### src/rtl/branch_resolve_predict_pkg.sv
// Shared types and helpers for the EX-stage branch resolver and its direction table.
// Encodes the branch direction rules and the 2-bit saturating counter step.
package otter_br_pkg;

  typedef enum logic [1:0] {SNT = 2'd0, WNT = 2'd1, WT = 2'd2, ST = 2'd3} bht_state_t;

  localparam logic [2:0] BEQ  = 3'b000;
  localparam logic [2:0] BNE  = 3'b001;
  localparam logic [2:0] BLT  = 3'b100;
  localparam logic [2:0] BGE  = 3'b101;
  localparam logic [2:0] BLTU = 3'b110;
  localparam logic [2:0] BGEU = 3'b111;

  // Returns {taken, illegal}; 010/011 are not branch encodings.
  function automatic logic [1:0] br_taken(input logic [2:0] f3, input logic eq,
                                          input logic lt, input logic ltu);
    logic [1:0] r;
    case (f3)
      BEQ:     r = {eq,   1'b0};
      BNE:     r = {~eq,  1'b0};
      BLT:     r = {lt,   1'b0};
      BGE:     r = {~lt,  1'b0};
      BLTU:    r = {ltu,  1'b0};
      BGEU:    r = {~ltu, 1'b0};
      default: r = 2'b01;
    endcase
    return r;
  endfunction

  function automatic bht_state_t bht_next(input bht_state_t s, input logic taken);
    bht_state_t n;
    case (s)
      SNT:     n = taken ? WNT : SNT;
      WNT:     n = taken ? WT  : SNT;
      WT:      n = taken ? ST  : WNT;
      default: n = taken ? ST  : WT;
    endcase
    return n;
  endfunction

endpackage

### src/rtl/branch_resolve_predict_if.sv
// Fetch lookup, EX branch operands and resolver outputs bundled as one port.
interface branch_resolve_predict_if;
  logic [31:0] if_pc;
  logic        pred_taken;
  logic        ex_valid;
  logic [31:0] ex_pc;
  logic [2:0]  ex_funct3;
  logic        ex_pred_taken;
  logic [31:0] ex_target;
  logic        br_eq;
  logic        br_lt;
  logic        br_ltu;
  logic        flush;
  logic [31:0] redirect_pc;
  logic        illegal_br;
  logic [31:0] branch_cnt;
  logic [31:0] mispred_cnt;

  modport master (
    output if_pc, ex_valid, ex_pc, ex_funct3, ex_pred_taken, ex_target,
           br_eq, br_lt, br_ltu,
    input  pred_taken, flush, redirect_pc, illegal_br, branch_cnt, mispred_cnt
  );

  modport slave (
    input  if_pc, ex_valid, ex_pc, ex_funct3, ex_pred_taken, ex_target,
           br_eq, br_lt, br_ltu,
    output pred_taken, flush, redirect_pc, illegal_br, branch_cnt, mispred_cnt
  );
endinterface

### src/rtl/branch_resolve_predict_bht_table.sv
// Table of 2-bit direction counters: async read for fetch, counter step on write.
// Read-before-write: a same-index read in the update cycle sees the old state.
module bht_table
  import otter_br_pkg::*;
#(
  parameter int BHT_ENTRIES = 64,
  parameter int IDX_W       = $clog2(BHT_ENTRIES)
) (
  input  logic             clk,
  input  logic             rst,
  input  logic [IDX_W-1:0] i_rd_idx,
  output bht_state_t       o_rd_state,
  input  logic             i_we,
  input  logic [IDX_W-1:0] i_wr_idx,
  input  logic             i_taken
);

  bht_state_t r_cnt [BHT_ENTRIES];

  assign o_rd_state = r_cnt[i_rd_idx];

  always_ff @(posedge clk) begin
    if (rst) begin
      for (int i = 0; i < BHT_ENTRIES; i++) r_cnt[i] <= WNT;
    end else if (i_we) begin
      r_cnt[i_wr_idx] <= bht_next(r_cnt[i_wr_idx], i_taken);
    end
  end

endmodule

### src/rtl/branch_resolve_predict.sv
// EX-stage branch resolver: direction decode, mispredict flush/redirect,
// direction-table training and branch statistics.
module branch_resolve_predict
  import otter_br_pkg::*;
#(
  parameter int BHT_ENTRIES = 64,
  localparam int IDX_W      = $clog2(BHT_ENTRIES)
) (
  input  logic                    CLK,
  input  logic                    RST,
  branch_resolve_predict_if.slave bus
);

  logic        r_flush;
  logic [31:0] r_redirect_pc;
  logic        r_illegal_br;
  logic [31:0] r_branch_cnt;
  logic [31:0] r_mispred_cnt;

  logic        w_res;
  logic        w_taken;
  logic        w_illegal;
  logic        w_upd;
  logic        w_mis;
  bht_state_t  w_rd_state;
  logic        w_unused_pc_bits;

  // The instruction in EX while flush is high is on the squashed path.
  assign w_res = bus.ex_valid & ~r_flush;
  assign {w_taken, w_illegal} = br_taken(bus.ex_funct3, bus.br_eq, bus.br_lt, bus.br_ltu);
  assign w_upd = w_res & ~w_illegal;
  assign w_mis = w_taken ^ bus.ex_pred_taken;

  assign w_unused_pc_bits = ^{bus.if_pc[31:IDX_W+2], bus.if_pc[1:0]};

  bht_table #(.BHT_ENTRIES(BHT_ENTRIES), .IDX_W(IDX_W)) u_bht (
    .clk        (CLK),
    .rst        (RST),
    .i_rd_idx   (bus.if_pc[IDX_W+1:2]),
    .o_rd_state (w_rd_state),
    .i_we       (w_upd),
    .i_wr_idx   (bus.ex_pc[IDX_W+1:2]),
    .i_taken    (w_taken)
  );

  always_ff @(posedge CLK) begin
    if (RST) begin
      r_flush       <= 1'b0;
      r_redirect_pc <= 32'd0;
      r_illegal_br  <= 1'b0;
      r_branch_cnt  <= 32'd0;
      r_mispred_cnt <= 32'd0;
    end else begin
      r_flush      <= w_upd & w_mis;
      r_illegal_br <= w_res & w_illegal;
      if (w_upd) begin
        r_redirect_pc <= w_taken ? bus.ex_target : bus.ex_pc + 32'd4;
        r_branch_cnt  <= r_branch_cnt + 32'd1;
        if (w_mis) r_mispred_cnt <= r_mispred_cnt + 32'd1;
      end
    end
  end

  assign bus.pred_taken  = w_rd_state[1];
  assign bus.flush       = r_flush;
  assign bus.redirect_pc = r_redirect_pc;
  assign bus.illegal_br  = r_illegal_br;
  assign bus.branch_cnt  = r_branch_cnt;
  assign bus.mispred_cnt = r_mispred_cnt;

endmodule

### src/flat_wrapper.sv
// flat-port wrapper written by rule: the top's interface ports become plain ports
module branch_resolve_predict_flat import otter_br_pkg::*;
#(
  parameter int BHT_ENTRIES = 64,
  localparam int IDX_W      = $clog2(BHT_ENTRIES)
)
  (CLK, RST, bus_if_pc, bus_ex_valid, bus_ex_pc, bus_ex_funct3, bus_ex_pred_taken, bus_ex_target, bus_br_eq, bus_br_lt, bus_br_ltu, bus_pred_taken, bus_flush, bus_redirect_pc, bus_illegal_br, bus_branch_cnt, bus_mispred_cnt);
  branch_resolve_predict_if bus_i ();
  input  logic CLK;
  input  logic RST;
  input wire logic [$bits(bus_i.if_pc)-1:0] bus_if_pc;
  input wire logic [$bits(bus_i.ex_valid)-1:0] bus_ex_valid;
  input wire logic [$bits(bus_i.ex_pc)-1:0] bus_ex_pc;
  input wire logic [$bits(bus_i.ex_funct3)-1:0] bus_ex_funct3;
  input wire logic [$bits(bus_i.ex_pred_taken)-1:0] bus_ex_pred_taken;
  input wire logic [$bits(bus_i.ex_target)-1:0] bus_ex_target;
  input wire logic [$bits(bus_i.br_eq)-1:0] bus_br_eq;
  input wire logic [$bits(bus_i.br_lt)-1:0] bus_br_lt;
  input wire logic [$bits(bus_i.br_ltu)-1:0] bus_br_ltu;
  output wire logic [$bits(bus_i.pred_taken)-1:0] bus_pred_taken;
  output wire logic [$bits(bus_i.flush)-1:0] bus_flush;
  output wire logic [$bits(bus_i.redirect_pc)-1:0] bus_redirect_pc;
  output wire logic [$bits(bus_i.illegal_br)-1:0] bus_illegal_br;
  output wire logic [$bits(bus_i.branch_cnt)-1:0] bus_branch_cnt;
  output wire logic [$bits(bus_i.mispred_cnt)-1:0] bus_mispred_cnt;
  assign bus_i.if_pc = bus_if_pc;
  assign bus_i.ex_valid = bus_ex_valid;
  assign bus_i.ex_pc = bus_ex_pc;
  assign bus_i.ex_funct3 = bus_ex_funct3;
  assign bus_i.ex_pred_taken = bus_ex_pred_taken;
  assign bus_i.ex_target = bus_ex_target;
  assign bus_i.br_eq = bus_br_eq;
  assign bus_i.br_lt = bus_br_lt;
  assign bus_i.br_ltu = bus_br_ltu;
  assign bus_pred_taken = bus_i.pred_taken;
  assign bus_flush = bus_i.flush;
  assign bus_redirect_pc = bus_i.redirect_pc;
  assign bus_illegal_br = bus_i.illegal_br;
  assign bus_branch_cnt = bus_i.branch_cnt;
  assign bus_mispred_cnt = bus_i.mispred_cnt;
  branch_resolve_predict #(.BHT_ENTRIES(BHT_ENTRIES)) u_core (.CLK(CLK), .RST(RST), .bus(bus_i));
endmodule
### config.mk
export PLATFORM = ihp-sg13g2
export DESIGN_NAME = branch_resolve_predict_flat
export DESIGN_NICKNAME = d
export VERILOG_FILES = /design/src/rtl/branch_resolve_predict_pkg.sv /design/src/rtl/branch_resolve_predict_if.sv /design/src/rtl/branch_resolve_predict_bht_table.sv /design/src/rtl/branch_resolve_predict.sv /design/src/flat_wrapper.sv
export SDC_FILE = /design/constraint.sdc
export NUM_CORES = 1
export LEC_CHECK = 0
export ABC_AREA = 1
export BUFFER_PORTS_ARGS = -buffer_cell sg13g2_buf_4
export CAP_MARGIN = 20
export CORE_ASPECT_RATIO = 1.1
export CORE_MARGIN = 17
export CORE_UTILIZATION = 57
export CTS_CLUSTER_SIZE = 4
export DETAILED_ROUTE_END_ITERATION = 6
export PLACE_DENSITY = 0.82
export SKIP_LAST_GASP = 1
export SYNTH_ARGS = -nofsm -noshare
export SYNTH_HDL_FRONTEND = slang
export SYNTH_SLANG_ARGS = --single-unit
### constraint.sdc
create_clock -name CLK -period 3.47 [get_ports CLK]
set_clock_uncertainty 0.1 [all_clocks]
set_input_delay 0.5205 -clock CLK [delete_from_list [all_inputs] [get_ports CLK]]
set_output_delay 0.5205 -clock CLK [all_outputs]
set_load 0.02 [all_outputs]
==> Word level (Yosys, flattened, before mapping) <==
Memories as Yosys holds them, arrays and structs flattened.
Index checks and enable logic that the tools add are counted.
{ "op_classes": {"n_addsub": 3, "n_eq_ne": 7, "n_mux": 17, "bitwise": 10, "n_reduce_logical": 4} }
{ "op_table": {"columns": ["operator", "count"], "rows": [
  ["$add A32 B1 Y32 const B", 2],
  ["$add A32 B3 Y32 const B", 1],
  ["$mux W32", 1],
  ["$eq A3 B3 Y1 const B", 4],
  ["$pmux W2 S6", 1],
  ["$mux W2", 5],
  ["$mux W1", 8],
  ["$mux W6", 1],
  ["$pmux W2 S3", 1],
  ["$not A1 Y1", 5],
  ["$and A1 B1 Y1", 4],
  ["$eq A3 B1 Y1 const B", 1],
  ["$logic_not A3 Y1", 1],
  ["$eq A2 B1 Y1 const B", 1],
  ["$eq A2 B2 Y1 const B", 1],
  ["$logic_not A2 Y1", 1],
  ["$reduce_and A2 Y1", 1],
  ["$reduce_or A2 Y1", 1],
  ["$xor A1 B1 Y1", 1]
]} }
{ "totals": {"ff_bits": 98, "ram_bits": 128, "in_bits": 106, "output_inout_bits": 99, "wordCells": 47, "memories": 1} }
{ "memory_table": {"columns": ["name", "words", "word_bits", "rd", "rd_clocked_by_memory_dff", "wr", "line", "source"], "rows": [
  ["u_core.u_bht.r_cnt", 64, 2, 2, 0, 64, "branch_resolve_predict_bht_table.sv:18", "bht_state_t r_cnt [BHT_ENTRIES];"]
]} }

==> Longest topological paths before layout <==
Gate-level depths: netlist of the first run.
{ "depth": {"word_depth": 9, "ltp_mapped": 22} }

==> Cells and area by module <==
A second synthesis of the first run with hierarchy kept.
{ "hier_totals": {"hier_cells": 1914, "area_unflattened_um2": 25787.5} }
{ "by_module_without_submodules": {"columns": ["mod", "n_inst", "cells_per_inst", "area_per_inst_um2", "seq_area_each_um2"], "rows": [
  ["bht_table", 1, 1294, 16521.4, 6270.6],
  ["branch_resolve_predict", 1, 620, 9266.1, 4800.9]
]} }

==> Worst setup path before layout of the first run <==
OpenSTA, ideal clock, no wires.
{ "synth_path": {"path_type": "input -> register", "from": "in bus_ex_pc[2]", "to": "reg u_core.r_redirect_pc[28], in the netlist u_core.bus.redirect_pc[28]", "setup_ps": 126, "arrival_time_ps": 2379, "required_ps": 3244, "slack_ps": 865, "stages": 18, "n_path_buf": 3, "cell_sequence": "buf_8 -> nand2_2 -> nor2_2 -> buf_8 -> nand3_1 -> nor3_2 -> nand4_1 -> nor3_2 -> nand4_1 -> nor3_2 -> nand4_1 -> buf_4 -> nor3_2 -> nand3_1 -> nand2_1 -> nand3_1 -> nand2_1 -> a21oi_1"} }
{ "synth_via": {"elab_chain_cells": 2} }
{ "synth_lines": {"columns": ["item", "line", "source"], "rows": [
  ["start, declared", "flat_wrapper.sv:13", "input wire logic [$bits(bus_i.ex_pc)-1:0] bus_ex_pc;"],
  ["$add A32 B3 Y32", "branch_resolve_predict.sv:57", "r_redirect_pc <= w_taken ? bus.ex_target : bus.ex_pc + 32'd4;"],
  ["$mux W32", "branch_resolve_predict.sv:57", null],
  ["end signal, assigned", "branch_resolve_predict.sv:57", null],
  ["end, declared", "branch_resolve_predict.sv:15", "logic [31:0] r_redirect_pc;"]
]} }
Every way passes these cells.
A chain may end at the register's enable or synchronous reset.

==> Final worst setup path of the first run <==
{ "layout_path": {"from": "reg u_core.r_branch_cnt[0], in the netlist u_core.bus.branch_cnt[0]", "to": "reg u_core.r_branch_cnt[24], in the netlist u_core.bus.branch_cnt[24]"} }
{ "layout_via": {"elab_chain_cells": 1} }
{ "layout_lines": {"columns": ["item", "line", "source"], "rows": [
  ["start, declared", "branch_resolve_predict.sv:17", "logic [31:0] r_branch_cnt;"],
  ["start signal, assigned", "branch_resolve_predict.sv:58", "r_branch_cnt <= r_branch_cnt + 32'd1;"],
  ["$add A32 B1 Y32", "branch_resolve_predict.sv:58", null]
]} }
Every way passes these cells.

==> results.md, run 1 <==
- The number of global-route vias before repair is 12139.
- The initial antenna violation count is 0.
- The number of buffers and inverters on the critical path is 1.
- Walking the worst path, the cells encountered are nand3_1, nor2b_1, nand2_1, nor2_2, nand2_2, nor2b_2, nand2_2, nor2b_2, nand3_1, nor2_2, nand2_2, nor2_2, nand3_1, nor3_2, nand2_2, nor3_2, nor2b_1, nand2_1, inv_1, nor2_1, nor3_1.
- The relative area change from synthesis to final layout is 36.5%.
- The overall routing resource usage is 13.8%.
- Across the run, the number of max-cap violations was 0.
- The final routed DRC violation total is 0.
- The number of hold-repair buffers added at the cts stage is 0.
- The first global-routing pass estimated 86.0 mm of wire.
- The class of the most critical setup path is flop to flop.
- After the first detailed-routing iteration, the DRC count stood at 1124.
- For the finished layout, the period the worst path requires is 2.89 ns.
- By instance count, the cell type seen most on the critical path is sg13g2_nand2_2.
- The die is 221 um wide.
- In this run the worst hold path is classified as flop to flop.
- Gates resized during post-CTS repair numbered 0.
- The power per standard cell area is 282 nW/um^2.
- After synthesis, the largest family of logic cells by area is simple AND/OR/NAND/NOR gates.
- The distinct cell type count after synthesis is 31.
- The slowest stage of the critical path is the sg13g2_dfrbpq_1 cell.
- The largest single stage delay on the critical path is 0.23 ns.
- After clock tree synthesis, the clock-pin slew on the worst setup and hold paths is 0.02 ns.
- The routed wire length per instance is 27.0 um.
- The longest clock path from root to sink contains 3 buffers.
- The number of sinks on the clock net is 226.
- The area occupied by multi-input gates is 8840 sq um.
- Timing would allow up to 0.346 GHz.
- The fraction of synthesized area in multiplexers is 0.165%.
- The run finished, with violations left.
- The number of max-fanout violations in the final report is 1.
- The most frequent standard cell in the layout excluding fill and tap cells is sg13g2_inv_1.
- The simple-gate share of the synthesized area is 23.6%.
- The worst hold slack across all endpoints is 0.193 ns.
- The root buffer selected by CTS is sg13g2_buf_8.
- Of the total synthesized cell area, the portion taken by XOR and XNOR cells is 0.396%.
- The final critical-path setup slack is 0.583 ns.
- Summing every instance area after synthesis gives 22000 sq um.
- The analysis attributes to cell leakage a power of 723 nW.
- The number of clock buffers added by TritonCTS is 74.
- The count of antenna-violating nets left after detailed routing is 0.
- Across the VDD grid, the largest voltage drop is 0.00597 V.
- Summing the areas of all compound-gate instances in the mapped netlist gives 16.0% of the synthesized area.
- The critical path launch point type is a flop.
- The die is 240 um tall.
- For this run, the number of Yosys warnings is 1.
- The filler cell count is 1425.
- The diode insertion count for antenna repair is 0.
- Setup repair after global routing left no endpoint under its margin.
- TritonCTS built the clock tree.
- STA classifies the critical path endpoint as a flop.
- Adding up every negative setup slack in the final design gives 0 ns.
- Once detailed placement completed, the half-perimeter wirelength came to 40.2 mm.
- The post-CTS repair timing setup buffer count is 0.
- In the final layout, flip-flops and latches occupy 11100 sq um.
- The first detailed-routing pass took 4 iterations.
- Of the synthesized area, sequential elements account for 50.4%.
- The total wire length after detailed routing is 56.3 mm.
- The global placement routability congestion is 0.527.
- The floorplan die area is 53100 sq um.
- The clock latency on the worst-skew pair is 0.39 ns.
- The total overflow reported by the global router is 0.
- The kind of cell adding the most delay to the critical path is simple AND/OR/NAND/NOR gates.
- The via density per instance is 6.03.
- The boundary pin count is 205.
- Cells with a size suffix above 1 make up 14.0% of the layout.
- The number of nets in the finished design is 2183.
- The placement-stage worst setup slack is 0.333 ns.
- The region available for standard cell placement spans 37400 sq um.
- The number of failing hold endpoints at the final stage is 0.
- The H-tree was split into 4 levels.
- Counting every instance in the synthesized netlist gives 1570.
- Entering global routing, the biggest net connects 17 pins.
- The detailed router placed 12561 vias in this run.
- The top cell types in the final layout, fill and taps aside, are sg13g2_inv_1, sg13g2_nor2_1, sg13g2_dfrbpq_1, sg13g2_tiehi, sg13g2_buf_4.
- The relative slew slack is 84.0%.
- Across the placement rows, the number of tap cells is 0.
- The count of final max-slew check failures is 0.
- After floorplanning, the core was divided into 53 placement rows.
- The final reports fail on max-fanout violations.
- Setup violations remaining at the end of the flow were counted as 0.
- The number of port buffers is 178.
- At the pin with the least slew margin, the transition time is 0.401 ns.
- For the worst setup path, the data required time is 3.60 ns.
- The largest fanout of any net on the critical path is 4.
- The final period utilization is 83.2%.
- The average instance in the mapped netlist occupies 14.0 sq um.
- At the worst endpoint, the arrival time is 3.02 ns.
- The post-synthesis register bit count is 226.
- The initial standard-cell utilization of the core is 58.8%.
==> kinds of logic after synthesis <==
group                     Yosys count
AOI/OAI and AO/OA                 360
DFF                               226
other                               1
buffers and inverters             339
muxes                               2
xor gates and xnor gates            6
and+or+nand+nor                   636
==> metal layers <==
layer | GRT usage, % | vias up | wire, um
Metal2 | 34.0 | 5720 | 26800
Metal1 | - | 6144 | -
Metal4 | 1.28 | 22 | 4730
Metal5 | 0 | - | 109
Metal3 | 21.4 | 675 | 24700
==> worst reg2reg max path: cells and delay by family, from the launching register on <==
kind | cells | stage delay (ns)
AND/OR/NAND/NOR | 20 | 2.28
flip-flops | 1 | 0.23
buffers and inverters | 1 | 0.08
==> registers in the layout, summed over array words and instances, names as in the netlist <==
name,flops
u_core.u_bht.r_cnt,128
u_core.bus.branch_cnt,32
u_core.bus.mispred_cnt,32
u_core.bus.redirect_pc,32
u_core.bus.flush,1
u_core.bus.illegal_br,1
==> layout make-up <==
| cell class | instances | share of cell area (%) |
|---|---|---|
| Clock buffer | 81 | 12.2 |
| Clock inverter | 1 | 0.0242 |
| Inverter | 267 | 4.86 |
| Multi-Input combinational cell | 1004 | 29.5 |
| Sequential cell | 226 | 36.9 |
| Tie cell | 226 | 5.47 |
| Timing Repair Buffer | 278 | 11.1 |
==> final timing paths <==
kind	start	slack, ns	to	cells past startpoint
worst max register to register	u_core.bus.branch_cnt[0]	0.58	u_core.bus.branch_cnt[24]	21
worst min register to register	u_core.bus.flush	0.19	u_core.bus.illegal_br	1
worst min-delay path	u_core.bus.flush	0.19	u_core.bus.illegal_br	1
worst max-delay path	u_core.bus.branch_cnt[0]	0.58	u_core.bus.branch_cnt[24]	21
==> where the power goes <==
| group | switching, mW | internal, mW |
|---|---|---|
| logic | 0.298 | 0.157 |
| registers | 0.0156 | 3.48 |
| clock network | 1.15 | 3.36 |
==> per-stage QoR <==
stage               instances  utilization [%]  cell area, sq um  power (mW)
floorplan                1795                -             23600        3.75
global placement         2001             70.4             26300        3.93
detailed placement       2001             70.4             26300        3.94
CTS                      2083             80.2             30000        8.43
global route             2083             80.2             30000        8.61
finish                   2083             80.2             30000        8.45
==> cells in the mapped netlist, drive strengths merged <==
library cell	count	area, sq um
a21o	2	25.4
a21oi	98	889
a221oi	4	58.1
a22oi	125	1360
and2	11	99.8
and3	1	12.7
buf	72	604
dfrbpq	226	11100
inv	267	1460
mux2	2	36.3
nand2	161	1190
nand2b	24	218
nand3	44	399
nand3b	2	25.4
nand4	27	294
nor2	260	1900
nor2b	18	178
nor3	75	738
nor4	11	120
o21ai	131	1190
or2	2	18.1
tiehi	1	7.26
xnor2	6	87.1
Power figures use the tool's default switching activity.
==> run 2, diff against run 1 <==
Settings changed: CORE_UTILIZATION 57 to 52, PLACE_DENSITY 0.82 to 0.79.
Clock period 3.47 ns to 2.48 ns, I/O delays scaled along.
==> run 2 against run 1 <==
Against the previous run: the flow still finishes with violations (max-fanout violations); combinational power rose by 51%; total power is 41% higher; core utilization is 6.0 points lower; clock power up 41%; critical endpoint is now u_core.bus.branch_cnt[30].
==> results.md, run 2 (synthesis results as in run 1) <==
- The run finished, with violations left.
- The checks that failed: max-fanout violations.
- The type of the most critical hold path is input port to flop.
- The time the worst path needs with I/O delays and setup is 2.37 ns (-0.517 ns).
- The final period utilization is 95.6% (+12 points).
- The number of port buffers is 178 (unchanged).
- The ratio of cells with drive above 1 in the final layout is 15.0% (+0.97 points).
- The instance area at placement came to 26900 sq um (+2.0%).
- The leakage power of the design was 923 nW (+28%).
- The clock latency on the worst-skew pair was 0.38 ns (about the same).
- The initial antenna violation count is 0 (unchanged).
- The total via count after detailed routing is 12819 (+2.1%).
- The most frequent standard cell in the layout excluding fill and tap cells is sg13g2_inv_1.
- The critical path launch point type is a flop.
- The wire length on Metal3 is 24.9 mm (+0.86%).
- Setup repair after global routing could not meet its margin everywhere.
- The area of the core region was 41400 sq um (+11%).
- The flip-flop count of the largest register, all copies and words added is 128 (unchanged).
- The count of max-cap constraint violations came to 0 (unchanged).
- The number of max-fanout violations in the final report is 1 (unchanged).
- The number of failing hold endpoints at the final stage is 0 (unchanged).
- The delay contributed by the slowest stage of the critical path is 0.21 ns (-0.02 ns).
- The total routed wire length on the Metal2 layer is 28.0 mm (+4.7%).
- The worst setup path is captured at a flop.
- The diode insertion count for antenna repair came to 0 (unchanged).
- The Metal4 wire length is 4.87 mm (+2.9%).
- The total overflow reported by the global router came to 0 (unchanged).
- The floorplan die area came to 57400 sq um (+8.2%).
- TritonCTS built the clock tree.
- In the layout the commonest cells are sg13g2_inv_1, sg13g2_nor2_1, sg13g2_tiehi.
- After detailed routing, no signal wire sits above Metal5.
- The final routed DRC violation total is 0 (unchanged).
- The number of sinks on the clock net is 226 (unchanged).
- The overall routing resource usage is 13.0% (-0.81 points).
- The deepest level of the CTS H-tree is 4 (unchanged).
- The total wire length after detailed routing is 57.9 mm (+2.9%).
- The routed wire length per instance is 27.1 um (about the same).
- The filler cell count came to 1778 (+25%).
- The arrival time of the worst setup path is 2.53 ns (-0.49 ns).
- The count of antenna-violating nets left after detailed routing was 0 (unchanged).
- The setup TNS is 0 ns (unchanged).
- The starting DRC count in detailed routing is 1036 (-7.8%).
- The clock transition at the register clock pins on the worst setup and hold paths after CTS is 0.02 ns (about the same).
- The buffers plus inverters on the worst setup path was 1 (unchanged).
- The relative slew slack is 84.2% (+0.21 points).
- The class of the most critical setup path is flop to flop.
- Among all stages on the critical path, the largest delay is contributed by sg13g2_nand4_1.
- The tap cell count is 0 (unchanged).
- The highest ir drop seen on vdd is 0.00974 V (+63%).
- The number of global-route vias before repair is 12132 (-0.058%).
- The signal on the critical path passes through nand3_1, nor2b_2, nand2_2, nor2_2, nand2_2, nor2b_2, nand2_2, nor2b_2, nand3_1, nor2_2, nand2_2, nor2_2, nand3_1, nor3_2, nand4_1, nor3_2, nand2_2, nor2b_2, buf_1, nor3_1.
- Relative to the synthesized area, the layout overhead comes to 39.6%.
- The floorplan row count is 56 (+5.7%).
- The HPWL after detailed placement is 41.2 mm (+2.5%).
- The first-pass iteration count of the detailed router came to 5 (+1).
- The initial standard-cell utilization of the core is 53.2% (-5.6 points).
- The data required time of the worst path was 2.64 ns (-0.96 ns).
- The count of final max-slew check failures is 0 (unchanged).
- The die span in y is 250 um (+4.0%).
- The area of all placed cells without fillers was 30700 sq um (+2.3%).
- The final count of negative-setup-slack endpoints is 0 (unchanged).
- The x dimension of the die was 230 um (+4.0%).
- The number of hold-repair buffers added at the cts stage is 0 (unchanged).
- The largest fanout of any net on the critical path is 4 (unchanged).
- The maximum number of pins on one net before global-route repair is 17 (unchanged).
- The pin slew with the least headroom to its limit came to 0.395 ns (-0.00520 ns).
- The most repeated library cell on the critical path is sg13g2_nand2_2.
- The number of nets in the finished design is 2241 (+2.7%).
- The post-layout total power came to 11.9 mW (+41%).
- The global-route wire length before repair is 87.0 mm (+1.2%).
- The upper clock frequency limit is 0.422 GHz (+22%).
- The global placement routability congestion is 0.469 (-11%).
- More flip-flops sit in one register than any other, and that register is u_core.u_bht.r_cnt.
- The total clock buffers created by CTS is 74 (unchanged).
- The worst-case clock buffer depth is 3 (unchanged).
- The via density per instance is 5.99 (-0.71%).
- Grouping stages by cell kind, the critical path spends the most delay in simple AND/OR/NAND/NOR gates.
- The boundary pin count came to 205 (unchanged).
- The power per standard cell area came to 389 nW/um^2 (+38%).
- The root buffer selected by CTS is sg13g2_buf_8.
## run 2: changes by cell type in the layout (fill, tap and decap cells not counted), moves of 3 or more
cell,previous run,this run
sg13g2_buf_8,1,11
sg13g2_dfrbpq_2,0,3
sg13g2_buf_2,6,11
sg13g2_dfrbpq_1,226,223
sg13g2_buf_1,93,130
sg13g2_buf_4,179,185
## run 2: area by class of cell
class	count	area (sq um)	share of cell area (%)
inverters	267	1460	4.76
flip-flops and latches	226	11100	36.1
repair buffers	336	3960	12.9
multi-input cells	1004	8880	28.9
clock buffers	81	3650	11.9
tie cells	226	1640	5.35
clock inverters	1	7.26	0.0237
## run 2: stage by stage
step	util, %	hold WS [ns]	setup slack, ns	std cells
4_1_cts	73.8	0.0227	0.0108	2125
3_3_place_gp	64.9	0.179	0.0185	2043
2_1_floorplan	-	0.168	0.0236	1795
3_5_place_dp	64.9	0.184	-0.0740	2043
6_report	74.2	0.0679	0.110	2141
5_1_grt	74.2	0.0317	-0.125	2141
## run 2: repair_timing
action	4_1_cts	5_1_grt
endpoints found under the hold margin	0	0
setup buffers	0	16
gates resized for setup	0	8
setup endpoints to repair	0	14
## run 2: routing by layer
metal / vias up / global-route usage, %
Metal1: 6280 / -
Metal2: 5792 / 32.7
Metal4: 20 / 0.848
Metal5: - / 0
Metal3: 727 / 19.9
## run 2: final timing paths
| path | startpoint | endpoint | slack [ns] | depth (start not counted) |
|---|---|---|---|---|
| worst min-delay path | bus_ex_target[1] | u_core.bus.redirect_pc[1] | 0.07 | 3 |
| worst max-delay path | u_core.bus.branch_cnt[0] | u_core.bus.branch_cnt[30] | 0.11 | 20 |
| worst max register to register | u_core.bus.branch_cnt[0] | u_core.bus.branch_cnt[30] | 0.11 | 20 |
| worst min register to register | u_core.bus.mispred_cnt[31] | u_core.bus.mispred_cnt[31] | 0.20 | 1 |
## run 2: worst reg2reg max path: cells and delay by family, from the launching register on
family,cells,stage delay [ns]
and+or+nand+nor,19,1.86
DFF,1,0.19
buffers and inverters,1,0.09
## run 2: power breakdown
group	switching (mW)	internal, mW
sequential	0.0220	4.86
combinational	0.428	0.262
clock	1.65	4.69
==> run 3, diff against run 2 <==
Settings changed: CORE_UTILIZATION 52 to 53, PLACE_DENSITY 0.79 to 0.78, SYNTH_HIERARCHICAL set to 1.
==> run 3 against run 2 <==
Against the previous run: the flow finishes with violations (max-fanout violations, negative setup slack); first-iteration DRC count is 0.87% higher; register-to-register slack got worse by 0.22 ns; largest power group unchanged; global-route usage fell by 0.085 points; sequential power about the same; critical path type unchanged; wire length up 11%; area after synthesis grew 13%; synthesized cell count increased by 15%; worst hold slack got worse by 0.023 ns; clock power about the same; fmax down 8.5%; total power up 1.4%; die area is 9.4% higher.
==> results.md, run 3 <==
- The flow ran to the end, but the final reports show violations.
- The checks that failed: max-fanout violations, negative setup slack.
- The number of nets in the finished design is 2548 (+14%).
- The worst setup path is launched from a flop.
- The total overflow reported by the global router is 0 (unchanged).
- The count of max-cap constraint violations came to 0 (unchanged).
- The switching part of the total power is 17.9% (+0.35 points).
- The total via count after detailed routing is 14063 (+9.7%).
- The worst-case clock buffer depth is 3 (unchanged).
- The filler cell count is 2033 (+14%).
- The final period utilization is 104% (+8.8 points).
- The floorplan row count is 59 (+5.4%).
- The overall routing resource usage is 12.9% (-0.085 points).
- The Metal4 wire length came to 4.74 mm (-2.7%).
- The time the worst path needs with I/O delays and setup was 2.59 ns (+0.219 ns).
- The TritonCTS clock tree is built.
- The top layer reached by signal wires is Metal5.
- The number of max-fanout violations in the final report is 1 (unchanged).
- The switching power is 2.17 mW (+3.4%).
- The relative slew slack is 80.5% (-3.7 points).
- The wire length on Metal3 is 27.8 mm (+12%).
- The final critical-path setup slack is -0.108 ns (-0.219 ns).
- The x dimension of the die is 240 um (+4.5%).
- The internal power contribution came to 9.91 mW (+0.97%).
- The power per standard cell area came to 357 nW/um^2 (-8.0%).
- The library cells used most frequently in the layout, excluding fill and tap cells, are sg13g2_nand2_1, sg13g2_nor2_1, sg13g2_tiehi.
- The starting DRC count in detailed routing is 1045 (+0.87%).
- The leakage power of the design is 1040 nW (+12%).
- The cell count after placement is 2336 (+14%).
- The type of the most critical hold path is input port to flop.
- The class of the most critical setup path is flop to flop.
- The tree is rooted in a sg13g2_buf_8.
- The count of antenna-violating nets left after detailed routing was 0 (unchanged).
- The combinational share of power was 7.2% (+1.4 points).
- The register bank with the most flops is u_core/u_bht/r_cnt.
- The initial antenna violation count is 0 (unchanged).
- The first-pass iteration count of the detailed router is 5 (unchanged).
- The total routed wire length on the Metal2 layer is 31.4 mm (+12%).
- The deepest level of the CTS H-tree is 4 (unchanged).
- The number of global-route vias before repair is 13435 (+11%).
- The area of the core region is 45900 sq um (+11%).
- The data required time of the worst path was 2.64 ns (about the same).
- The proportion of power drawn by the clock network was 52.4% (-0.8 points).
- The count of non-filler cells in the finished layout was 2448 (+14%).
- The flip-flop count of the largest register, all copies and words added is 128 (unchanged).
- The number of failing hold endpoints at the final stage is 0 (unchanged).
- The upper clock frequency limit is 0.386 GHz (-8.5%).
- The final routed DRC violation total is 0 (unchanged).
- The diode insertion count for antenna repair came to 0 (unchanged).
- The pin slew with the least headroom to its limit is 0.488 ns (+0.0927 ns).
- The worst hold slack across all endpoints is 0.0445 ns (-0.0234 ns).
- The number of sinks on the clock net is 226 (unchanged).
- The via density per instance is 5.74 (-4.1%).
- The ratio of cells with drive above 1 in the final layout is 18.5% (+3.5 points).
- The post-synthesis area per instance is 13.8 sq um (-1.7%).
- The total number of yosys warnings is 5 (+4).
- The most frequent standard cell in the layout excluding fill and tap cells is sg13g2_nand2_1.
- The initial standard-cell utilization of the core was 54.1% (+0.98 points).
- The clock transition at the register clock pins on the worst setup and hold paths after CTS is 0.02 ns (about the same).
- The post-synthesis cell count was 1807 (+15%).
- The number of port buffers is 178 (unchanged).
- The maximum number of pins on one net before global-route repair was 17 (unchanged).
- The total clock buffers created by CTS came to 74 (unchanged).
- The tap cell count was 0 (unchanged).
- The relative area change from synthesis to final layout is 36.0%.
- The die span in y is 261 um (+4.6%).
- The setup TNS is -0.386 ns (-0.386 ns).
- The portion of total power attributed to sequential cells is 40.4% (-0.6 points).
- The highest ir drop seen on vdd is 0.00895 V (-8.0%).
- The routed wire length per instance is 26.2 um (-3.3%).
- The total wire length after detailed routing is 64.0 mm (+11%).
- The floorplan die area was 62800 sq um (+9.4%).
- The placement-stage worst setup slack came to -0.230 ns (-0.156 ns).
- The boundary pin count is 205 (unchanged).
- The count of final max-slew check failures is 0 (unchanged).
- The worst setup path is captured at a flop.
- The arrival time of the worst setup path is 2.75 ns (+0.22 ns).
- The global placement routability congestion came to 0.505 (+7.6%).
- Setup repair after global routing could not meet its margin everywhere.
- The HPWL after detailed placement came to 45.7 mm (+11%).
- The number of hold-repair buffers added at the cts stage is 0 (unchanged).
- The largest fanout of any net on the critical path is 3 (-1).
- The mapped cell area is 24900 sq um (+13%).
- The global-route wire length before repair was 95.0 mm (+9.2%).
- The final count of negative-setup-slack endpoints was 6 (+6).
- The clock latency on the worst-skew pair is 0.39 ns (about the same).
run 3: cell count changes in the layout (fill, tap and decap cells not counted), moves of 14 or more:
cell / before / now
sg13g2_buf_1: 130 / 190
sg13g2_nor3_2: 9 / 23
sg13g2_buf_8: 11 / 31
sg13g2_nor2b_1: 13 / 82
sg13g2_nor2b_2: 5 / 66
sg13g2_nand3_1: 44 / 125
sg13g2_o21ai_1: 131 / 86
sg13g2_a22oi_1: 125 / 3
sg13g2_nand2_1: 154 / 399
sg13g2_inv_1: 264 / 164
run 3: layout make-up:
class / count / area, sq um / share of cell area (%)
multi-input combinational: 1313 / 11400 / 33.7
sequential: 226 / 11100 / 32.8
timing repair buffer: 429 / 5070 / 15.0
clock buffer: 81 / 3650 / 10.8
tie: 226 / 1640 / 4.85
inverter: 172 / 980 / 2.90
clock inverter: 1 / 7.26 / 0.0215
run 3: what timing repair did:
item,in CTS,in global routing
endpoints found under the setup margin,3,16
gates resized for setup,1,18
setup buffers,4,26
pin swaps,1,24
hold endpoints to repair,0,0
run 3: critical path, cell delays in order (launching register included):
cell and delay, ns:
sg13g2_dfrbpq_2 0.19, sg13g2_nand3_1 0.10, sg13g2_buf_1 0.10, sg13g2_nor2_1 0.08, sg13g2_nand2_2 0.08, sg13g2_nor2_2 0.09
sg13g2_nand2_2 0.08, sg13g2_nor3_2 0.10, sg13g2_nand4_1 0.16, sg13g2_nor3_2 0.11, sg13g2_nand4_1 0.17, sg13g2_nor3_2 0.12
sg13g2_nand4_1 0.18, sg13g2_buf_1 0.11, sg13g2_buf_1 0.06, sg13g2_buf_1 0.06, sg13g2_buf_1 0.06, sg13g2_buf_1 0.06
sg13g2_buf_1 0.06, sg13g2_buf_1 0.07, sg13g2_buf_1 0.08, sg13g2_inv_1 0.08, sg13g2_nor2_1 0.07, sg13g2_nor3_1 0.07
run 3: power groups by stage:
stage                     Clock (mW)  Sequential (mW)  Combinational [mW]
after CTS                       6.34             4.88               0.835
after global routing            6.53             4.89               0.926
after floorplan                    0             4.94               0.522
after detailed placement           0             4.91               0.822
after global placement             0             4.91               0.814
final                           6.33             4.89               0.864
run 3: path summary, 6_finish.rpt:
check / depth (start not counted) / startpoint / to / slack, ns
setup / recovery: 23 / u_core/bus.branch_cnt[2] / u_core/bus.branch_cnt[21] / -0.11
hold / removal: 2 / RST / u_core/bus.redirect_pc[14] / 0.04
setup reg to reg: 23 / u_core/bus.branch_cnt[2] / u_core/bus.branch_cnt[21] / -0.11
hold reg to reg: 2 / u_core/u_bht/r_cnt[44][1] / u_core/u_bht/r_cnt[44][1] / 0.20
run 3: per-stage QoR:
stage                     util, %  power [mW]  area, sq um
after global placement       65.0        5.73        29800
after detailed placement     65.0        5.74        29800
final                        73.6        12.1        33800
after floorplan                 -        5.46        26600
after CTS                    73.0        12.1        33500
after global routing         73.6        12.3        33800
run 3: per-layer routing:
layer   GRT usage (%)  up-vias
Metal4          0.918       10
Metal5              0        -
Metal1              -     6970
Metal3           20.1      690
Metal2           32.1     6393
